File: src/rtl/evict_data_buf_if.sv
// Bus bundle for the evict data buffer: per-lane eviction writes in, one drain port out.
// The payload type lives in vector_cache_pkg, which is guarded so either rtl file may be read first.
`ifndef VECTOR_CACHE_PKG_DEFINED
`define VECTOR_CACHE_PKG_DEFINED
package vector_cache_pkg;
    typedef struct packed {
        logic [7:0]  tag;
        logic [31:0] data;
    } group_data_pld_t;
endpackage
`endif

interface evict_data_buf_if;
    import vector_cache_pkg::*;

    logic [3:0]            evict_data_out_vld_to_evdb;
    group_data_pld_t [3:0] evict_data_out_to_evdb;
    logic                  evdb_out_vld;
    group_data_pld_t       evdb_out_pld;
    logic [1:0]            evdb_out_lane;
    logic                  evdb_out_rdy;
    logic [3:0]            evdb_afull;
    logic                  evdb_empty;
    logic                  evdb_ovf_err;

    // master: the scheduler / write-path side that feeds and drains the buffer
    modport master (
        output evict_data_out_vld_to_evdb,
        output evict_data_out_to_evdb,
        output evdb_out_rdy,
        input  evdb_out_vld,
        input  evdb_out_pld,
        input  evdb_out_lane,
        input  evdb_afull,
        input  evdb_empty,
        input  evdb_ovf_err
    );

    modport slave (
        input  evict_data_out_vld_to_evdb,
        input  evict_data_out_to_evdb,
        input  evdb_out_rdy,
        output evdb_out_vld,
        output evdb_out_pld,
        output evdb_out_lane,
        output evdb_afull,
        output evdb_empty,
        output evdb_ovf_err
    );
endinterface

File: src/rtl/evict_data_buf.sv
// Evict data buffer: four per-lane FIFOs drained one line per cycle by a round-robin arbiter.
// Define EVDB_OVF_CHK_EN to build the sticky overflow detector (evdb_ovf_err tied low otherwise).
`ifndef VECTOR_CACHE_PKG_DEFINED
`define VECTOR_CACHE_PKG_DEFINED

`endif

module evict_data_buf
    import vector_cache_pkg::*;
#(
    parameter int DEPTH     = 4,
    parameter int AFULL_LVL = 2
) (
    input  logic            clk,
    input  logic            rst_n,
    evict_data_buf_if.slave evdb
);
    localparam int PW = $clog2(DEPTH);
    localparam int CW = $clog2(DEPTH + 1);
    localparam logic [CW-1:0] FULL_CNT  = CW'(DEPTH);
    localparam logic [CW-1:0] AFULL_CNT = CW'(DEPTH - AFULL_LVL);

    logic [3:0]      lane_nz;
    logic [3:0]      lane_full;
    logic [3:0]      push;
    logic [3:0]      pop;
    logic [3:0]      cnt_d_zero;
    logic [3:0]      afull_d;
    logic [3:0]      afull_q;
    group_data_pld_t head_pld [4];

    logic [1:0] rr_ptr_q, rr_ptr_d;
    logic [1:0] grant_idx;
    logic [1:0] arb_cand;
    logic       grant_vld;
    logic       handshake;
    logic       empty_q, empty_d;

    // First non-empty lane at or after rr_ptr, wrapping 3 -> 0.
    always_comb begin
        grant_vld = 1'b0;
        grant_idx = 2'd0;
        arb_cand  = 2'd0;
        for (int k = 0; k < 4; k++) begin
            arb_cand = rr_ptr_q + 2'(k);
            if (!grant_vld && lane_nz[arb_cand]) begin
                grant_vld = 1'b1;
                grant_idx = arb_cand;
            end
        end
    end

    assign handshake = grant_vld && evdb.evdb_out_rdy;

    for (genvar gi = 0; gi < 4; gi++) begin : g_lane
        logic [PW-1:0]   wptr_q, wptr_d;
        logic [PW-1:0]   rptr_q, rptr_d;
        logic [CW-1:0]   cnt_q, cnt_d;
        group_data_pld_t mem [DEPTH];

        assign lane_nz[gi]   = (cnt_q != '0);
        assign lane_full[gi] = (cnt_q == FULL_CNT);
        assign pop[gi]       = handshake && (grant_idx == 2'(gi));
        // A full lane still takes a write when its head leaves in the same cycle.
        assign push[gi]      = evdb.evict_data_out_vld_to_evdb[gi] && (!lane_full[gi] || pop[gi]);

        always_comb begin
            wptr_d = wptr_q + PW'(push[gi]);
            rptr_d = rptr_q + PW'(pop[gi]);
            cnt_d  = cnt_q + CW'(push[gi]) - CW'(pop[gi]);
        end

        always_ff @(posedge clk or negedge rst_n) begin
            if (!rst_n) begin
                wptr_q <= '0;
                rptr_q <= '0;
                cnt_q  <= '0;
            end else begin
                wptr_q <= wptr_d;
                rptr_q <= rptr_d;
                cnt_q  <= cnt_d;
            end
        end

        always_ff @(posedge clk) begin
            if (push[gi]) begin
                mem[wptr_q] <= evdb.evict_data_out_to_evdb[gi];
            end
        end

        assign head_pld[gi]   = mem[rptr_q];
        assign cnt_d_zero[gi] = (cnt_d == '0);
        assign afull_d[gi]    = (cnt_d >= AFULL_CNT);
    end

    always_comb begin
        rr_ptr_d = handshake ? (grant_idx + 2'd1) : rr_ptr_q;
        empty_d  = &cnt_d_zero;
    end

    always_ff @(posedge clk or negedge rst_n) begin
        if (!rst_n) begin
            rr_ptr_q <= 2'd0;
            afull_q  <= 4'd0;
            empty_q  <= 1'b1;
        end else begin
            rr_ptr_q <= rr_ptr_d;
            afull_q  <= afull_d;
            empty_q  <= empty_d;
        end
    end

`ifdef EVDB_OVF_CHK_EN
    logic [3:0] ovf_evt;
    logic       ovf_err_q, ovf_err_d;

    for (genvar gi = 0; gi < 4; gi++) begin : g_ovf
        assign ovf_evt[gi] = evdb.evict_data_out_vld_to_evdb[gi] && lane_full[gi] && !pop[gi];
`ifndef SYNTHESIS
        always @(posedge clk) begin
            if (rst_n && ovf_evt[gi]) begin
                $error("evict_data_buf: write dropped on full lane %0d", gi);
            end
        end
`endif
    end

    always_comb begin
        ovf_err_d = ovf_err_q | (|ovf_evt);
    end

    always_ff @(posedge clk or negedge rst_n) begin
        if (!rst_n) begin
            ovf_err_q <= 1'b0;
        end else begin
            ovf_err_q <= ovf_err_d;
        end
    end

    assign evdb.evdb_ovf_err = ovf_err_q;
`else
    assign evdb.evdb_ovf_err = 1'b0;
`endif

    // Drain port is combinational from registered FIFO state, giving one-cycle write-to-drain.
    assign evdb.evdb_out_vld  = grant_vld;
    assign evdb.evdb_out_lane = grant_idx;
    assign evdb.evdb_out_pld  = grant_vld ? head_pld[grant_idx] : '0;
    assign evdb.evdb_afull    = afull_q;
    assign evdb.evdb_empty    = empty_q;

endmodule

File: src/flat_wrapper.sv
// flat-port wrapper written by rule: the top's interface ports become plain ports
module evict_data_buf_flat import vector_cache_pkg::*;
#(
    parameter int DEPTH     = 4,
    parameter int AFULL_LVL = 2
)
  (clk, rst_n, evdb_evict_data_out_vld_to_evdb, evdb_evict_data_out_to_evdb, evdb_evdb_out_rdy, evdb_evdb_out_vld, evdb_evdb_out_pld, evdb_evdb_out_lane, evdb_evdb_afull, evdb_evdb_empty, evdb_evdb_ovf_err);
  evict_data_buf_if evdb_i ();
  input  logic clk;
  input  logic rst_n;
  input wire logic [$bits(evdb_i.evict_data_out_vld_to_evdb)-1:0] evdb_evict_data_out_vld_to_evdb;
  input wire logic [$bits(evdb_i.evict_data_out_to_evdb)-1:0] evdb_evict_data_out_to_evdb;
  input wire logic [$bits(evdb_i.evdb_out_rdy)-1:0] evdb_evdb_out_rdy;
  output wire logic [$bits(evdb_i.evdb_out_vld)-1:0] evdb_evdb_out_vld;
  output wire logic [$bits(evdb_i.evdb_out_pld)-1:0] evdb_evdb_out_pld;
  output wire logic [$bits(evdb_i.evdb_out_lane)-1:0] evdb_evdb_out_lane;
  output wire logic [$bits(evdb_i.evdb_afull)-1:0] evdb_evdb_afull;
  output wire logic [$bits(evdb_i.evdb_empty)-1:0] evdb_evdb_empty;
  output wire logic [$bits(evdb_i.evdb_ovf_err)-1:0] evdb_evdb_ovf_err;
  assign evdb_i.evict_data_out_vld_to_evdb = evdb_evict_data_out_vld_to_evdb;
  assign evdb_i.evict_data_out_to_evdb = evdb_evict_data_out_to_evdb;
  assign evdb_i.evdb_out_rdy = evdb_evdb_out_rdy;
  assign evdb_evdb_out_vld = evdb_i.evdb_out_vld;
  assign evdb_evdb_out_pld = evdb_i.evdb_out_pld;
  assign evdb_evdb_out_lane = evdb_i.evdb_out_lane;
  assign evdb_evdb_afull = evdb_i.evdb_afull;
  assign evdb_evdb_empty = evdb_i.evdb_empty;
  assign evdb_evdb_ovf_err = evdb_i.evdb_ovf_err;
  evict_data_buf #(.DEPTH(DEPTH), .AFULL_LVL(AFULL_LVL)) u_core (.clk(clk), .rst_n(rst_n), .evdb(evdb_i));
endmodule
File: config.mk
export PLATFORM = asap7
export DESIGN_NAME = evict_data_buf_flat
export DESIGN_NICKNAME = d
export VERILOG_FILES = /design/src/rtl/evict_data_buf_if.sv /design/src/rtl/evict_data_buf.sv /design/src/flat_wrapper.sv
export SDC_FILE = /design/constraint.sdc
export NUM_CORES = 1
export LEC_CHECK = 0
export ABC_AREA = 1
export BUFFER_PORTS_ARGS = -buffer_cell BUFx2_ASAP7_75t_R
export CORE_MARGIN = 1.5
export CORE_UTILIZATION = 58
export CORNER = TC
export CTS_BUF_LIST = BUFx16f_ASAP7_75t_R
export DETAILED_ROUTE_END_ITERATION = 7
export GPL_ROUTABILITY_DRIVEN = 1
export HOLD_SLACK_MARGIN = 12.0
export PLACE_DENSITY = 0.79
export SLEW_MARGIN = 20
export SYNTH_ARGS = -nofsm -noshare
export SYNTH_HDL_FRONTEND = slang
export SYNTH_SLANG_ARGS = --single-unit
File: constraint.sdc
# times in ps, capacitances in fF
create_clock -name clk -period 630 [get_ports clk]
set_input_delay 63 -clock clk [delete_from_list [all_inputs] [get_ports clk]]
set_output_delay 63 -clock clk [all_outputs]
set_load 2 [all_outputs]
# Word-level counts from Yosys, hierarchy flattened

Memory sizes are Yosys's and may differ from the RTL's.
Index checks and enable logic that the tools add are counted.

Register bits after elaboration: 35
Memory bits (writable): 640
Input bits: 167
Output and inout bits: 49
Word-level logic and storage cells: 117
Memories: 4

Memories:

| name                 | words | bits a word | read ports | clocked after Yosys merged registers in | wr ports | line                 | text |
|---|---|---|---|---|---|---|---|
| u_core.g_lane[0].mem | 4     | 40          | 1          | 0                                       | 1        | evict_data_buf.sv:59 | `group_data_pld_t mem [DEPTH];` |
| u_core.g_lane[1].mem | 4     | 40          | 1          | 0                                       | 1        | evict_data_buf.sv:59 |  |
| u_core.g_lane[2].mem | 4     | 40          | 1          | 0                                       | 1        | evict_data_buf.sv:59 |  |
| u_core.g_lane[3].mem | 4     | 40          | 1          | 0                                       | 1        | evict_data_buf.sv:59 |  |

Add/sub/neg operators: 20
Magnitude comparators: 9
Equal/unequal tests: 7
Mux-type cells: 28
Bitwise logic cells: 1
Reductions and logical operators: 33

Operators with widths:

| cell                                                              | number |
|---|---|
| two-way mux 40 bit                                                | 3 |
| binary-select mux 40 bit (select 2 bit)                           | 1 |
| adder 2 x 1 -> 2 bit                                              | 8 |
| two-way mux 1 bit                                                 | 16 |
| adder 3 x 1 -> 3 bit                                              | 4 |
| == test 3 bit, second input constant                              | 4 |
| greater-or-equal comparator 3 x 2 -> 1 bit, second input constant | 4 |
| logical AND 1 bit                                                 | 12 |
| logical NOT 3 bit                                                 | 4 |
| < comparator 2 x 3 -> 1 bit, second input constant                | 4 |
| nonzero test 3 bit                                                | 4 |
| subtractor 3 x 1 -> 3 bit                                         | 4 |
| binary-select mux 1 bit (select 2 bit)                            | 4 |
| two-way mux 2 bit                                                 | 4 |
| logical NOT 1 bit                                                 | 7 |
| adder 2 x 1 -> 2 bit, second input constant                       | 2 |
| adder 2 bit, second input constant                                | 2 |
| == test 2 bit, second input constant                              | 2 |
| logical OR 1 bit                                                  | 4 |
| AND reduction 4 bit                                               | 1 |
| greater-or-equal comparator 3 bit, second input constant          | 1 |
| inverter 2 -> 3 bit                                               | 1 |
| == test 2 x 1 -> 1 bit, second input constant                     | 1 |
| logical NOT 2 bit                                                 | 1 |

# Logic depth before layout (Yosys ltp)

Gate-level depths: netlist of the first run.

Depth after elaboration: 21
Gate-level depth with buffers: 20
Depth with buffers taken out: 19

# Worst setup path after synthesis of the first run

OpenSTA, ideal clock, no wires.

Path kind: reg2reg
Start: register u_core.g_lane[0].cnt_q[1]
End: register u_core.empty_q (netlist: u_core.evdb.evdb_empty)
Setup time: 23.4 ps
Data arrival time: 509.2 ps
Required time: 606.6 ps
Path slack: 97.4 ps
Cell stages (with the launch flop): 19
Path buffers: 0
Clock period less this slack: 532.6 ps
Cells stage by stage: DFFASRHQNx1 NAND2x1 OAI21x1 NAND2x1 NOR2x1 NAND2x1 NOR2x1 OAI21x1 AND2x4 NAND2x2 NOR2x1 INVx1 AOI21x1 FAx1 INVx1 NOR2x1 AND4x1 OAI21x1 NOR3x1

Cells in the longest elaborated chain, start to end: 21
Elaborated cells on any way between the ends: 55
Classes of those cells: add/sub (8); eq/ne (4); mux (16); reduce/logical (27)

Ends and longest elaborated chain:

| what                                    | line                  | text |
|---|---|---|
| from (decl)                             | evict_data_buf.sv:58  | `logic [CW-1:0] cnt_q, cnt_d;` |
| from (signal assigned)                  | evict_data_buf.sv:81  | `cnt_q <= cnt_d;` |
| nonzero test 3 bit                      | evict_data_buf.sv:61  | `assign lane_nz[gi] = (cnt_q != '0);` |
| binary-select mux 1 bit (select 2 bit)  | evict_data_buf.sv:46  | `if (!grant_vld && lane_nz[arb_cand]) begin` |
| two-way mux 1 bit (implied by the code) | evict_data_buf.sv:46  |  |
| two-way mux 1 bit                       | evict_data_buf.sv:46  |  |
| logical NOT 1 bit                       | evict_data_buf.sv:46  |  |
| logical AND 1 bit                       | evict_data_buf.sv:46  |  |
| two-way mux 1 bit                       | evict_data_buf.sv:46  |  |
| logical NOT 1 bit                       | evict_data_buf.sv:46  |  |
| (+7 left out)                           | --                    |  |
| logical OR 1 bit                        | evict_data_buf.sv:65  | `assign push[gi] = evdb.evict_data_out_vld_to_evdb[gi] && (!lane_full[gi] \|\| pop[gi]);` |
| logical AND 1 bit                       | evict_data_buf.sv:65  |  |
| adder 3 x 1 -> 3 bit                    | evict_data_buf.sv:70  | `cnt_d = cnt_q + CW'(push[gi]) - CW'(pop[gi]);` |
| subtractor 3 x 1 -> 3 bit (*)           | evict_data_buf.sv:70  |  |
| named net u_core.g_lane[0].cnt_d[1]     | evict_data_buf.sv:58  |  |
| logical NOT 3 bit (*)                   | evict_data_buf.sv:92  | `assign cnt_d_zero[gi] = (cnt_d == '0);` |
| AND reduction 4 bit (*)                 | evict_data_buf.sv:98  | `empty_d = &cnt_d_zero;` |
| named net u_core.empty_d                | evict_data_buf.sv:37  | `logic empty_q, empty_d;` |
| to (signal assigned)                    | evict_data_buf.sv:109 | `empty_q <= empty_d;` |
| to (decl)                               | evict_data_buf.sv:37  |  |

The timed path passes the listed nets; every way through them passes the cells marked *. The select of a mux whose other input is x is not followed.
A chain may end at the register's enable or synchronous reset.

# Final worst setup path of the first run

Start: register u_core.g_lane[1].cnt_q[0]
End: memory u_core.g_lane[3].mem[3][23] in the netlist's numbering

Cells in the longest elaborated chain, start to end: 19
Elaborated cells on any way between the ends: 30
Classes of those cells: eq/ne (1); mux (18); reduce/logical (11)

Ends and longest elaborated chain:

| what                                                          | line                                       | text |
|---|---|---|
| from (decl)                                                   | evict_data_buf.sv:58                       |  |
| from (signal assigned)                                        | evict_data_buf.sv:81                       |  |
| nonzero test 3 bit (*)                                        | evict_data_buf.sv:61                       |  |
| binary-select mux 1 bit (select 2 bit)                        | evict_data_buf.sv:46                       |  |
| two-way mux 1 bit (implied by the code)                       | evict_data_buf.sv:46                       |  |
| two-way mux 1 bit                                             | evict_data_buf.sv:46                       |  |
| logical NOT 1 bit                                             | evict_data_buf.sv:46                       |  |
| logical AND 1 bit                                             | evict_data_buf.sv:46                       |  |
| two-way mux 1 bit                                             | evict_data_buf.sv:46                       |  |
| logical NOT 1 bit                                             | evict_data_buf.sv:46                       |  |
| (+3 left out)                                                 | --                                         |  |
| logical AND 1 bit                                             | evict_data_buf.sv:46                       |  |
| two-way mux 2 bit / two-way mux 1 bit (equally long branches) | evict_data_buf.sv:46                       |  |
| == test 2 bit / logical AND 1 bit (equally long branches)     | evict_data_buf.sv:63, evict_data_buf.sv:53 |  |
| logical AND 1 bit (*)                                         | evict_data_buf.sv:63                       | `assign pop[gi] = handshake && (grant_idx == 2'(gi));` |
| logical OR 1 bit (*)                                          | evict_data_buf.sv:65                       |  |
| logical AND 1 bit (*)                                         | evict_data_buf.sv:65                       |  |
| two-way mux 1 bit (*)                                         | evict_data_buf.sv:86                       | `if (push[gi]) begin` |
| two-way mux 1 bit (implied by the code) (*)                   | evict_data_buf.sv:87                       | `mem[wptr_q] <= evdb.evict_data_out_to_evdb[gi];` |
| to (decl)                                                     | evict_data_buf.sv:59                       |  |

Mark *: on every way between the ends. The rest lies on a longest branch, timed or not. The select of a mux whose other input is x is not followed.

==> results of run 1 <==
## per-layer routing
layer,GRT usage [%],up-vias,share of wire [%]
M7,0,-,0
M4,2.420,217,10
M3,25.57,1809,50
M6,0,0,0
M2,28.04,17390,36
M5,2.845,2,3.5
M1,-,12540,-
## registers in the layout, indices dropped and copies added (netlist names)
register / count
u_core.evdb.evdb_afull: 4
u_core.evdb.evdb_empty: 1
u_core.g_lane.cnt_q: 12
u_core.g_lane.mem: 640
u_core.g_lane.rptr_q: 8
u_core.g_lane.wptr_q: 8
u_core.rr_ptr_q: 2
## worst paths after layout
| path | startpoint | endpoint | slack [ps] | cells after the start |
|---|---|---|---|---|
| hold / removal | evdb_evict_data_out_to_evdb[59] | u_core.g_lane[1].mem[1][19] | 24 | 3 |
| max in group asynchronous | rst_n | u_core.evdb.evdb_empty | 510 | 2 |
| min in group asynchronous | rst_n | u_core.g_lane[3].rptr_q[1] | 32 | 2 |
| setup / recovery | u_core.g_lane[1].cnt_q[0] | u_core.g_lane[3].mem[3][23] | 9 | 17 |
| hold reg to reg | u_core.g_lane[3].mem[2][7] | u_core.g_lane[3].mem[2][7] | 52 | 1 |
| setup reg to reg | u_core.g_lane[1].cnt_q[0] | u_core.g_lane[3].mem[3][23] | 9 | 17 |
## final cells by class
cell class / instances / area [µm²]
flip-flops and latches: 675 / 199.9
well taps: 261 / 7.611
clock buffers: 39 / 12.51
repair buffers: 447 / 35.76
tie cells: 36 / 1.575
multi-input cells: 2352 / 227.4
fillers: 4220 / 291.1
clock inverters: 28 / 1.648
inverters: 388 / 17.09
## Yosys cell counts, drive strengths merged
cell type,count
DFFASRHQN,35
OR3,5
FA,4
XNOR2,1
AND3,1
TIELO,1
TIEHI,1
OA211,1
AND4,1
XOR2,25
AO21,850
OAI21,184
NOR2,263
NAND3,6
OA22,36
DFFHQN,640
AND2,6
AO221,1
AOI21,126
AOI211,3
INV,388
OA21,399
NAND2,437
BUF,267
NOR3,3
## metrics by stage
| stage | hold WS [ps] | instance area, µm² | std cells |
|---|---|---|---|
| global route | 18.57 | 503.5 | 4226 |
| detailed placement | 52.88 | 475.7 | 3983 |
| floorplan | 36.33 | 467.7 | 3718 |
| CTS | 15.48 | 501.9 | 4213 |
| finish | 23.60 | 503.5 | 4226 |
| global placement | 52.28 | 475.7 | 3983 |
## kinds of logic (layout without fill, tap and decap cells)
group,Yosys count,after routing
AO/OA/AOI/OAI,1600,1600
XOR/XNOR,26,26
adder cells (fa/ha/maj),4,4
buffers and inverters,655,902
flip-flops,675,675
other,2,36
AND/OR/NAND/NOR,722,722
## what timing repair did
action / CTS / global route
hold buffers: 160 / 0
endpoints found under the hold margin: 559 / 0
setup endpoints to repair: 40 / 37
pin swaps: 1 / 1
setup buffers: 3 / 12
resized for setup: 5 / 2
## worst max-delay path, delay by kind of cell, from the launching register on
| family | cells | cell delay [ps] |
|---|---|---|
| flops | 1 | 75 |
| buf+inv | 3 | 88 |
| compound gates | 3 | 86 |
| simple gates | 11 | 269 |
==> qor.csv, run 1 <==
stage;metric;value;unit
final_layout;layout_commonest_cell;AO21x1;
yosys;synth_area;466.2;µm²
yosys;synth-compound-area-share;33.74;%
sta;tns;0;ps
floorplan;initial_utilization;58.67;%
clock_tree;cts.sinks;675;
final_layout;nets;4108;
routing;routed-wl-m3;5.086;mm
setup_path;worstPathCellList;NAND2x1 > OAI21x1 > NAND2x1 > NOR2x1 > NAND2x1 > NOR2x1 > NAND2x1 > INVx1 > NOR2x2 > BUFx3 > NAND2x2 > AO21x2 > NOR2x2 > NAND2x2 > BUFx6f > NAND2x1 > OA21x2;
sta;slew_headroom;8.810;%
yosys;ys_seq_area_share;42.88;%
final_layout;layout_common_cells;AO21x1 (849), DFFHQNx1 (640), NAND2x1 (421);
floorplan;dieWidth;31.35;µm
yosys;syn_area_per_cell;0.1265;µm²
flow_run;drv_cap;0;
setup_path;startpoint_type;flip-flop;
setup_path;path_class;flip-flop to flip-flop;
placement;dp_worst_setup_slack;46.02;ps
floorplan;rows;104;
placement;dp_hpwl;6.877;mm
setup_path;slowest_delay;75;ps
routing;ant_nets;0;
yosys;synth_warnings;1;
sta;fin_crit_sh;98.59;%
routing;dr.pass1.iters;4;
placement;place_congestion;0.5925;
routing;m2_length;3.689;mm
clock_tree;path_clk_slew;20;ps
setup_path;slowest_stage;DFFASRHQNx1;
clock_tree;cts-root-buf;BUFx16f;
sta;tightest_slew;291.8;ps
floorplan;die_h;31.35;µm
clock_tree;insertion_delay;80;ps
yosys;synth_xor_area_share;0.8976;%
clock_tree;clk_path_buf_depth;3;
worst_hold_path;hp-class;input pin to flip-flop;
global_route;grt_max_degree;122;
floorplan;die-area;982.8;µm²
routing;routed_wl;10.19;mm
routing;via_per_inst;7.564;
final_layout;syn_to_final_growth;8.003;%
global_route;grt_pass1_vias;28770;
setup_path;cp.arrival;684;ps
setup_path;critPathCaptureType;flip-flop;
routing;route.detailed.wl_per_inst;2.411;µm
setup_path;crit_path_frequent_cell;NAND2x1;
yosys;netlist_instances;3684;
global_route;grt_use_total;12.14;%
setup_path;crit_fanout;80;
global_route;grt-ovfl-total;0;
setup_path;required;692;ps
routing;m4_length;1.054;mm
sta;max_freq;1610;MHz
sta;drv_slew;0;
yosys;synth_cell_types;35;
yosys;synthAdderAreaFrac;0.1751;%
yosys;synth_area_leaders;DFFHQNx1 (40%), AO21x1 (16%), OA21x2 (8.7%), NAND2x1 (7.9%), NOR2x1 (4.8%);
clock_tree;htreeDepth;2;
clock_tree;cts_buffers;37;
floorplan;ioPinCount;216;
routing;drtIter0Drc;643;
routing;drc;0;
final_layout;fin_util;63.37;%
sta;finalSetupViolations;0;
clock_tree;tritoncts;built;
status;status;completed;
sta;rsz0062_at_grt;false;
routing;vias;31960;
yosys;synth_top_cell_by_area;DFFHQNx1;
sta;layout_setup_ws;8.910;ps
global_route;grt_pass1_wl;15.54;mm
yosys;netlist.area_leader.share;40.03;%
sta;skew;8.311;ps
yosys;ys_seq_elements;675;
sta;hold_viol;0;
final_layout;antennaDiodeCount;0;
final_layout;layout-drive-gt1-share;25.17;%
yosys;synth-simple-area-share;13.96;%
sta;period_needed;621.1;ps
placement;port_buffers;214;
floorplan;core;794.6;µm²
yosys;synth_comb_area_leader;compound AO/OA/AOI/OAI gates;
Power of run 1 is left out: the tool's default activity adds up to more than one toggle a clock period on the data nets, which glitch-free logic cannot reach.
==> run 2, diff against run 1 <==
Settings changed: GPL_TIMING_DRIVEN set to 0.
==> run 2 against run 1 <==
Net effect: die area did not move; register-to-register slack improved by 65 ps; cell area is 3.0% higher; count of clock-buffer cells in the layout grew 3; sequential share of layout area decreased by 1.2 points; clock skew up 0.64 ps; core utilization rose by 1.9 points; cell count up 4.8%; critical path type is now flip-flop to output port.
==> qor.csv, run 2 (same netlist as run 1, synthesis figures left out) <==
stage;metric;value;unit
setup_path;critPathCaptureType;output port;
setup_path;crit_fanout;10;
sta;tightest_slew;196.4;ps
placement;place_congestion;0.6396;
routing;via_per_inst;7.623;
routing;ant_nets;0;
setup_path;critical-path-top-delay-family;compound AO/OA/AOI/OAI gates;
setup_path;endpoint;evdb_evdb_out_pld[36];
floorplan;core;794.6;µm²
status;status;completed;
routing;routed-wl-m3;5.612;mm
setup_path;path_class;flip-flop to output port;
global_route;grt_pass1_wl;16.87;mm
routing;dr.pass1.iters;4;
sta;finalSetupViolations;0;
worst_hold_path;hp-class;input pin to asynchronous set/reset pin;
final_layout;nets;4308;
final_layout;fin_util;65.27;%
setup_path;worstSetupStartpoint;u_core.g_lane[1].cnt_q[0];
routing;drc;0;
final_layout;antennaDiodeCount;0;
routing;route.detailed.wl_per_inst;2.573;µm
pwr;p_leak;419.5;nW
final_layout;stdcell_area;518.6;µm²
pwr;clkPwrFrac;10.9;%
flow_run;drv_cap;0;
sta;tns;0;ps
pwr;p_per_area;16540;nW/µm²
placement;port_buffers;214;
sta;slew_headroom;38.63;%
sta;hold_viol;0;
clock_tree;htreeDepth;2;
floorplan;initial_utilization;58.67;%
sta;max_freq;1644;MHz
global_route;grt_use_total;13.47;%
routing;vias;33750;
final_layout;layout_commonest_cell;AO21x1;
pwr;p_sw;3.424;mW
sta;drv_slew;0;
clock_tree;clk_path_buf_depth;3;
sta;period_needed;608.2;ps
clock_tree;cts_buffers;37;
floorplan;dieWidth;31.35;µm
pwr;power;8.576;mW
floorplan;ioPinCount;216;
setup_path;reg2reg_from;u_core.rr_ptr_q[0];
clock_tree;path_clk_slew;17;ps
routing;m4_length;1.398;mm
final_layout;syn_to_final_growth;11.24;%
setup_path;reg2reg_depth;20;
setup_path;worstPathCellList;NAND2x1 > OAI21x1 > NAND2x1 > NOR2x1 > NAND2x1 > NOR2x1 > OAI21x1 > BUFx6f > BUFx6f > BUFx2 > AO21x1 > AO21x1 > OAI21x1 > OA21x2 > BUFx2;
final_layout;layout_common_cells;AO21x1 (849), DFFHQNx1 (640), BUFx2 (554);
clock_tree;tritoncts;built;
routing;routed_wl;11.39;mm
global_route;grt-ovfl-total;0;
sta;skew;8.947;ps
setup_path;slowest_stage;DFFASRHQNx1;
sta;fin_crit_sh;96.54;%
clock_tree;insertion_delay;81;ps
setup_path;startpoint_type;flip-flop;
pwr;switching_share;39.93;%
final_layout;top_register;u_core.g_lane.mem;
global_route;grt_max_degree;36;
placement;dp_hpwl;8.351;mm
global_route;grt_pass1_vias;29970;
pwr;vdd_drop_max;0.005472;V
pwr;seq_power_share;32.4;%
clock_tree;cts.sinks;675;
setup_path;critical_path_buf_inv_count;4;
routing;m2_length;4.011;mm
placement;placed_area;490.9;µm²
pwr;pwr-share-comb;56.6;%
sta;rsz0062_at_grt;false;
setup_path;cp.arrival;545;ps
final_layout;reg_top3;u_core.g_lane.mem: 640 flops, u_core.g_lane.cnt_q: 12 flops;
setup_path;slowest_delay;74;ps
final_layout;largest_register_ffs;640;
setup_path;r2r-end;u_core.evdb.evdb_empty;
clock_tree;cts-root-buf;BUFx16f;
pwr;p_int;5.152;mW
floorplan;die_h;31.35;µm
clock_tree;cts_resized;0;
setup_path;rrSetupSlack;74;ps
floorplan;rows;104;
floorplan;die-area;982.8;µm²
final_layout;layout-drive-gt1-share;28.83;%
setup_path;cp.depth;15;
routing;drtIter0Drc;639;
setup_path;required;567;ps
==> run 2: worst reg2reg max path: stages, from the launching register on <==
cell and delay [ps]:
DFFASRHQNx1 60, BUFx6f 30, INVx4 20, OAI21x1 18, NAND2x1 18, NOR2x1 23, NAND2x1 27, NOR2x1 21
OAI21x1 26, BUFx3 28, AND2x4 27, NAND2x2 20, NOR2x1 19, INVx1 20, AOI21x1 29, FAx1 50
INVx1 19, NOR2x1 17, AND4x1 36, OAI21x1 15, NOR3x1 15
==> run 2: power groups by stage <==
stage	clock network (mW)	logic, mW	registers, mW
2_1_floorplan	0	3.80	2.78
3_3_place_gp	0	4.73	2.82
3_5_place_dp	0	4.76	2.83
4_1_cts	0.934	4.83	2.78
5_1_grt	0.969	5.03	2.81
6_report	0.937	4.86	2.78
==> run 2: per-layer routing <==
| layer | global-route usage, % | share of wire (%) | vias to the layer above |
|---|---|---|---|
| M1 | - | - | 12940 |
| M2 | 31.05 | 35 | 18390 |
| M3 | 28.15 | 49 | 2145 |
| M4 | 3.272 | 12 | 267 |
| M5 | 2.869 | 3.2 | 4 |
| M6 | 0 | 0.018 | 0 |
| M7 | 0 | 0 | - |
==> run 2: what timing repair did <==
action,4_1_cts,5_1_grt
endpoints found under the setup margin,25,0
endpoints found under the hold margin,535,0
setup buffers,9,0
hold buffers,157,0
==> run 2: area by class of cell <==
cell class	instances	area [µm²]
timing repair buffer	380	27.95
multi-input combinational	2352	227.3
sequential	675	199.9
tap	261	7.611
fill	4329	276.0
clock buffer	42	13.47
buffer	267	21.83
tie	36	1.575
clock inverter	26	1.866
inverter	388	17.03
==> run 2: metrics by stage <==
stage | hold WS (ps) | worst slack (ps) | cells
global placement | 52.30 | 40.93 | 4193
finish | 12.75 | 21.77 | 4427
floorplan | 36.33 | 97.44 | 3718
detailed placement | 52.92 | 36.49 | 4193
CTS | 12.55 | 25.60 | 4427
global route | 12.95 | 3.163 | 4427
==> run 2: worst min-delay path by stage <==
stage / startpoint / endpoint / depth (start not counted)
6_report: rst_n / u_core.g_lane[3].wptr_q[0] / 1
5_1_grt: evdb_evict_data_out_to_evdb[118] / u_core.g_lane[2].mem[2][38] / 2
4_1_cts: evdb_evict_data_out_to_evdb[118] / u_core.g_lane[2].mem[2][38] / 2
3_5_place_dp: u_core.g_lane[3].mem[0][0] / u_core.g_lane[3].mem[0][0] / 1
3_3_place_gp: u_core.g_lane[3].mem[2][1] / u_core.g_lane[3].mem[2][1] / 1
2_1_floorplan: rst_n / u_core.evdb.evdb_empty / 0
(Power assumes the default switching activity.)
==> run 3, diff against run 2 <==
Settings changed: CORE_UTILIZATION 58 to 61, GPL_ROUTABILITY_DRIVEN 1 to 0, PLACE_DENSITY 0.79 to 0.82.
==> run 3 against run 2 <==
Net effect: die area down 4.5%; sequential cell count unchanged; global-route usage up 0.71 points; highest routed layer unchanged; worst setup slack worse by 3.5 ps; wire length hardly changed; register-to-register slack worse by 22 ps.
==> qor.csv, run 3 (same netlist as run 1, synthesis figures left out) <==
stage;metric;value;unit
floorplan;die_h;30.64;µm
global_route;grt_pass1_vias;30350;
sta;fin_crit_sh;97.10;%
setup_path;critPathCaptureType;output port;
routing;vias;33810;
final_layout;regArea;199.9;µm²
sta;skew;8.530;ps
final_layout;top_register;u_core.g_lane.mem;
sta;hold_viol;0;
sta;max_freq;1635;MHz
setup_path;r2r-end;u_core.evdb.evdb_empty;
sta;period_needed;611.7;ps
sta;tightest_slew;199.1;ps
floorplan;rows;101;
setup_path;cp.arrival;549;ps
clock_tree;tritoncts;built;
clock_tree;cts_resized;0;
routing;drtIter0Drc;568;
setup_path;rrSetupSlack;51;ps
final_layout;largest_register_ffs;640;
routing;ant_nets;0;
setup_path;startpoint_type;flip-flop;
routing;route.detailed.wl_per_inst;2.577;µm
clock_tree;cts-root-buf;BUFx16f;
final_layout;fin_util;68.93;%
setup_path;worstSetupStartpoint;u_core.rr_ptr_q[0];
routing;routed_wl;11.39;mm
routing;drc;0;
global_route;grt_use_total;14.18;%
setup_path;required;567;ps
clock_tree;path_clk_slew;18;ps
final_layout;layout_commonest_cell;AO21x1;
floorplan;die-area;939.1;µm²
sta;finalSetupViolations;0;
floorplan;dieWidth;30.64;µm
global_route;grt-ovfl-total;0;
final_layout;layout_common_cells;AO21x1 (849), DFFHQNx1 (640), BUFx2 (556);
setup_path;endpoint;evdb_evdb_out_pld[25];
final_layout;syn_to_final_growth;11.26;%
worst_hold_path;hp-class;input pin to asynchronous set/reset pin;
flow_run;drv_cap;0;
clock_tree;insertion_delay;82;ps
final_layout;multi_input_area;227.3;µm²
routing;dr.pass1.iters;5;
routing;via_per_inst;7.648;
sta;tns;0;ps
setup_path;reg2reg_from;u_core.rr_ptr_q[0];
placement;dp_hpwl;8.287;mm
final_layout;nets;4309;
clock_tree;cts.sinks;675;
sta;rsz0062_at_grt;false;
global_route;grt_max_degree;36;
clock_tree;clk_path_buf_depth;3;
setup_path;reg2reg_depth;20;
floorplan;initial_utilization;61.95;%
setup_path;crit_fanout;10;
clock_tree;cts_buffers;37;
sta;drv_slew;0;
status;status;completed;
final_layout;layout-drive-gt1-share;28.82;%
final_layout;fillCellCount;4006;
setup_path;path_class;flip-flop to output port;
final_layout;reg_top3;u_core.g_lane.mem: 640 flops, u_core.g_lane.cnt_q: 12 flops;
floorplan;ioPinCount;216;
global_route;grt_pass1_wl;16.75;mm
sta;slew_headroom;37.77;%
clock_tree;htreeDepth;2;
floorplan;core;752.5;µm²
placement;port_buffers;214;
final_layout;antennaDiodeCount;0;
==> run 3: changes by cell type in the layout (fill, tap and decap cells not counted) <==
cell          before  now
BUFx2            554  556
BUFx3             65   66
BUFx6f            15   13
CKINVDCx14         0    1
CKINVDCx5p33       0    1
INVx1            390  391
INVx2             11   16
INVx3              6    1
INVx5              4    1
==> run 3: worst min path at each step <==
stage                                       to  slack [ps]  cells past startpoint
floorplan               u_core.evdb.evdb_empty          36                      0
global placement    u_core.g_lane[3].mem[0][9]          52                      1
CTS                 u_core.g_lane[3].wptr_q[0]          15                      1
global route        u_core.g_lane[3].wptr_q[0]          18                      1
finish              u_core.g_lane[3].rptr_q[1]          18                      1
detailed placement  u_core.g_lane[3].mem[0][1]          53                      1
==> run 3: metrics by stage <==
step                      area, µm²  std cells  worst slack [ps]  hold slack [ps]
after detailed placement      490.6       4185             25.34            52.79
after global routing          518.7       4420            0.6755            18.42
after floorplan               467.7       3718             97.44            36.33
after CTS                     518.6       4419             16.40            14.59
final                         518.7       4420             18.26            18.34
after global placement        490.6       4185             34.09            52.30
==> run 3: area by class of cell <==
class,count,area share [%]
timing repair buffer,381,5.378
clock inverter,26,0.4357
tie,36,0.3036
clock buffer,42,2.597
buffer,267,4.208
multi-input combinational,2352,43.83
sequential,675,38.54
inverter,388,3.283
tap,253,1.422
==> run 3: critical path: stages (launching register included) <==
cell and delay (ps):
DFFASRHQNx1 61, BUFx6f 30, INVx4 17, OAI21x1 18
NAND2x1 18, NOR2x1 24, NAND2x1 26, NOR2x1 20
OAI21x1 33, NOR2x1 30, INVx1 26, BUFx2 40
BUFx2 40, OA22x2 31, AOI21x1 16, BUFx2 30
==> run 3: timing repair <==
action | 4_1_cts | 5_1_grt
pin swaps | 2 | 2
endpoints found under the setup margin | 39 | 6
endpoints found under the hold margin | 551 | 0
setup buffers | 7 | 1
hold buffers | 159 | 0
==> run 3: routing by layer <==
layer | global-route usage (%) | part of all wire (%) | up-vias | routed length, µm
M1 | - | - | 12940 | -
M2 | 32.50 | 34 | 18320 | 3895
M3 | 28.96 | 48 | 2276 | 5473
M4 | 4.068 | 14 | 255 | 1543
M5 | 3.529 | 3.8 | 12 | 431
M6 | 0.4732 | 0.41 | 0 | 47
M7 | 0 | 0 | - | 0
Power of run 3 is left out for the same reason.
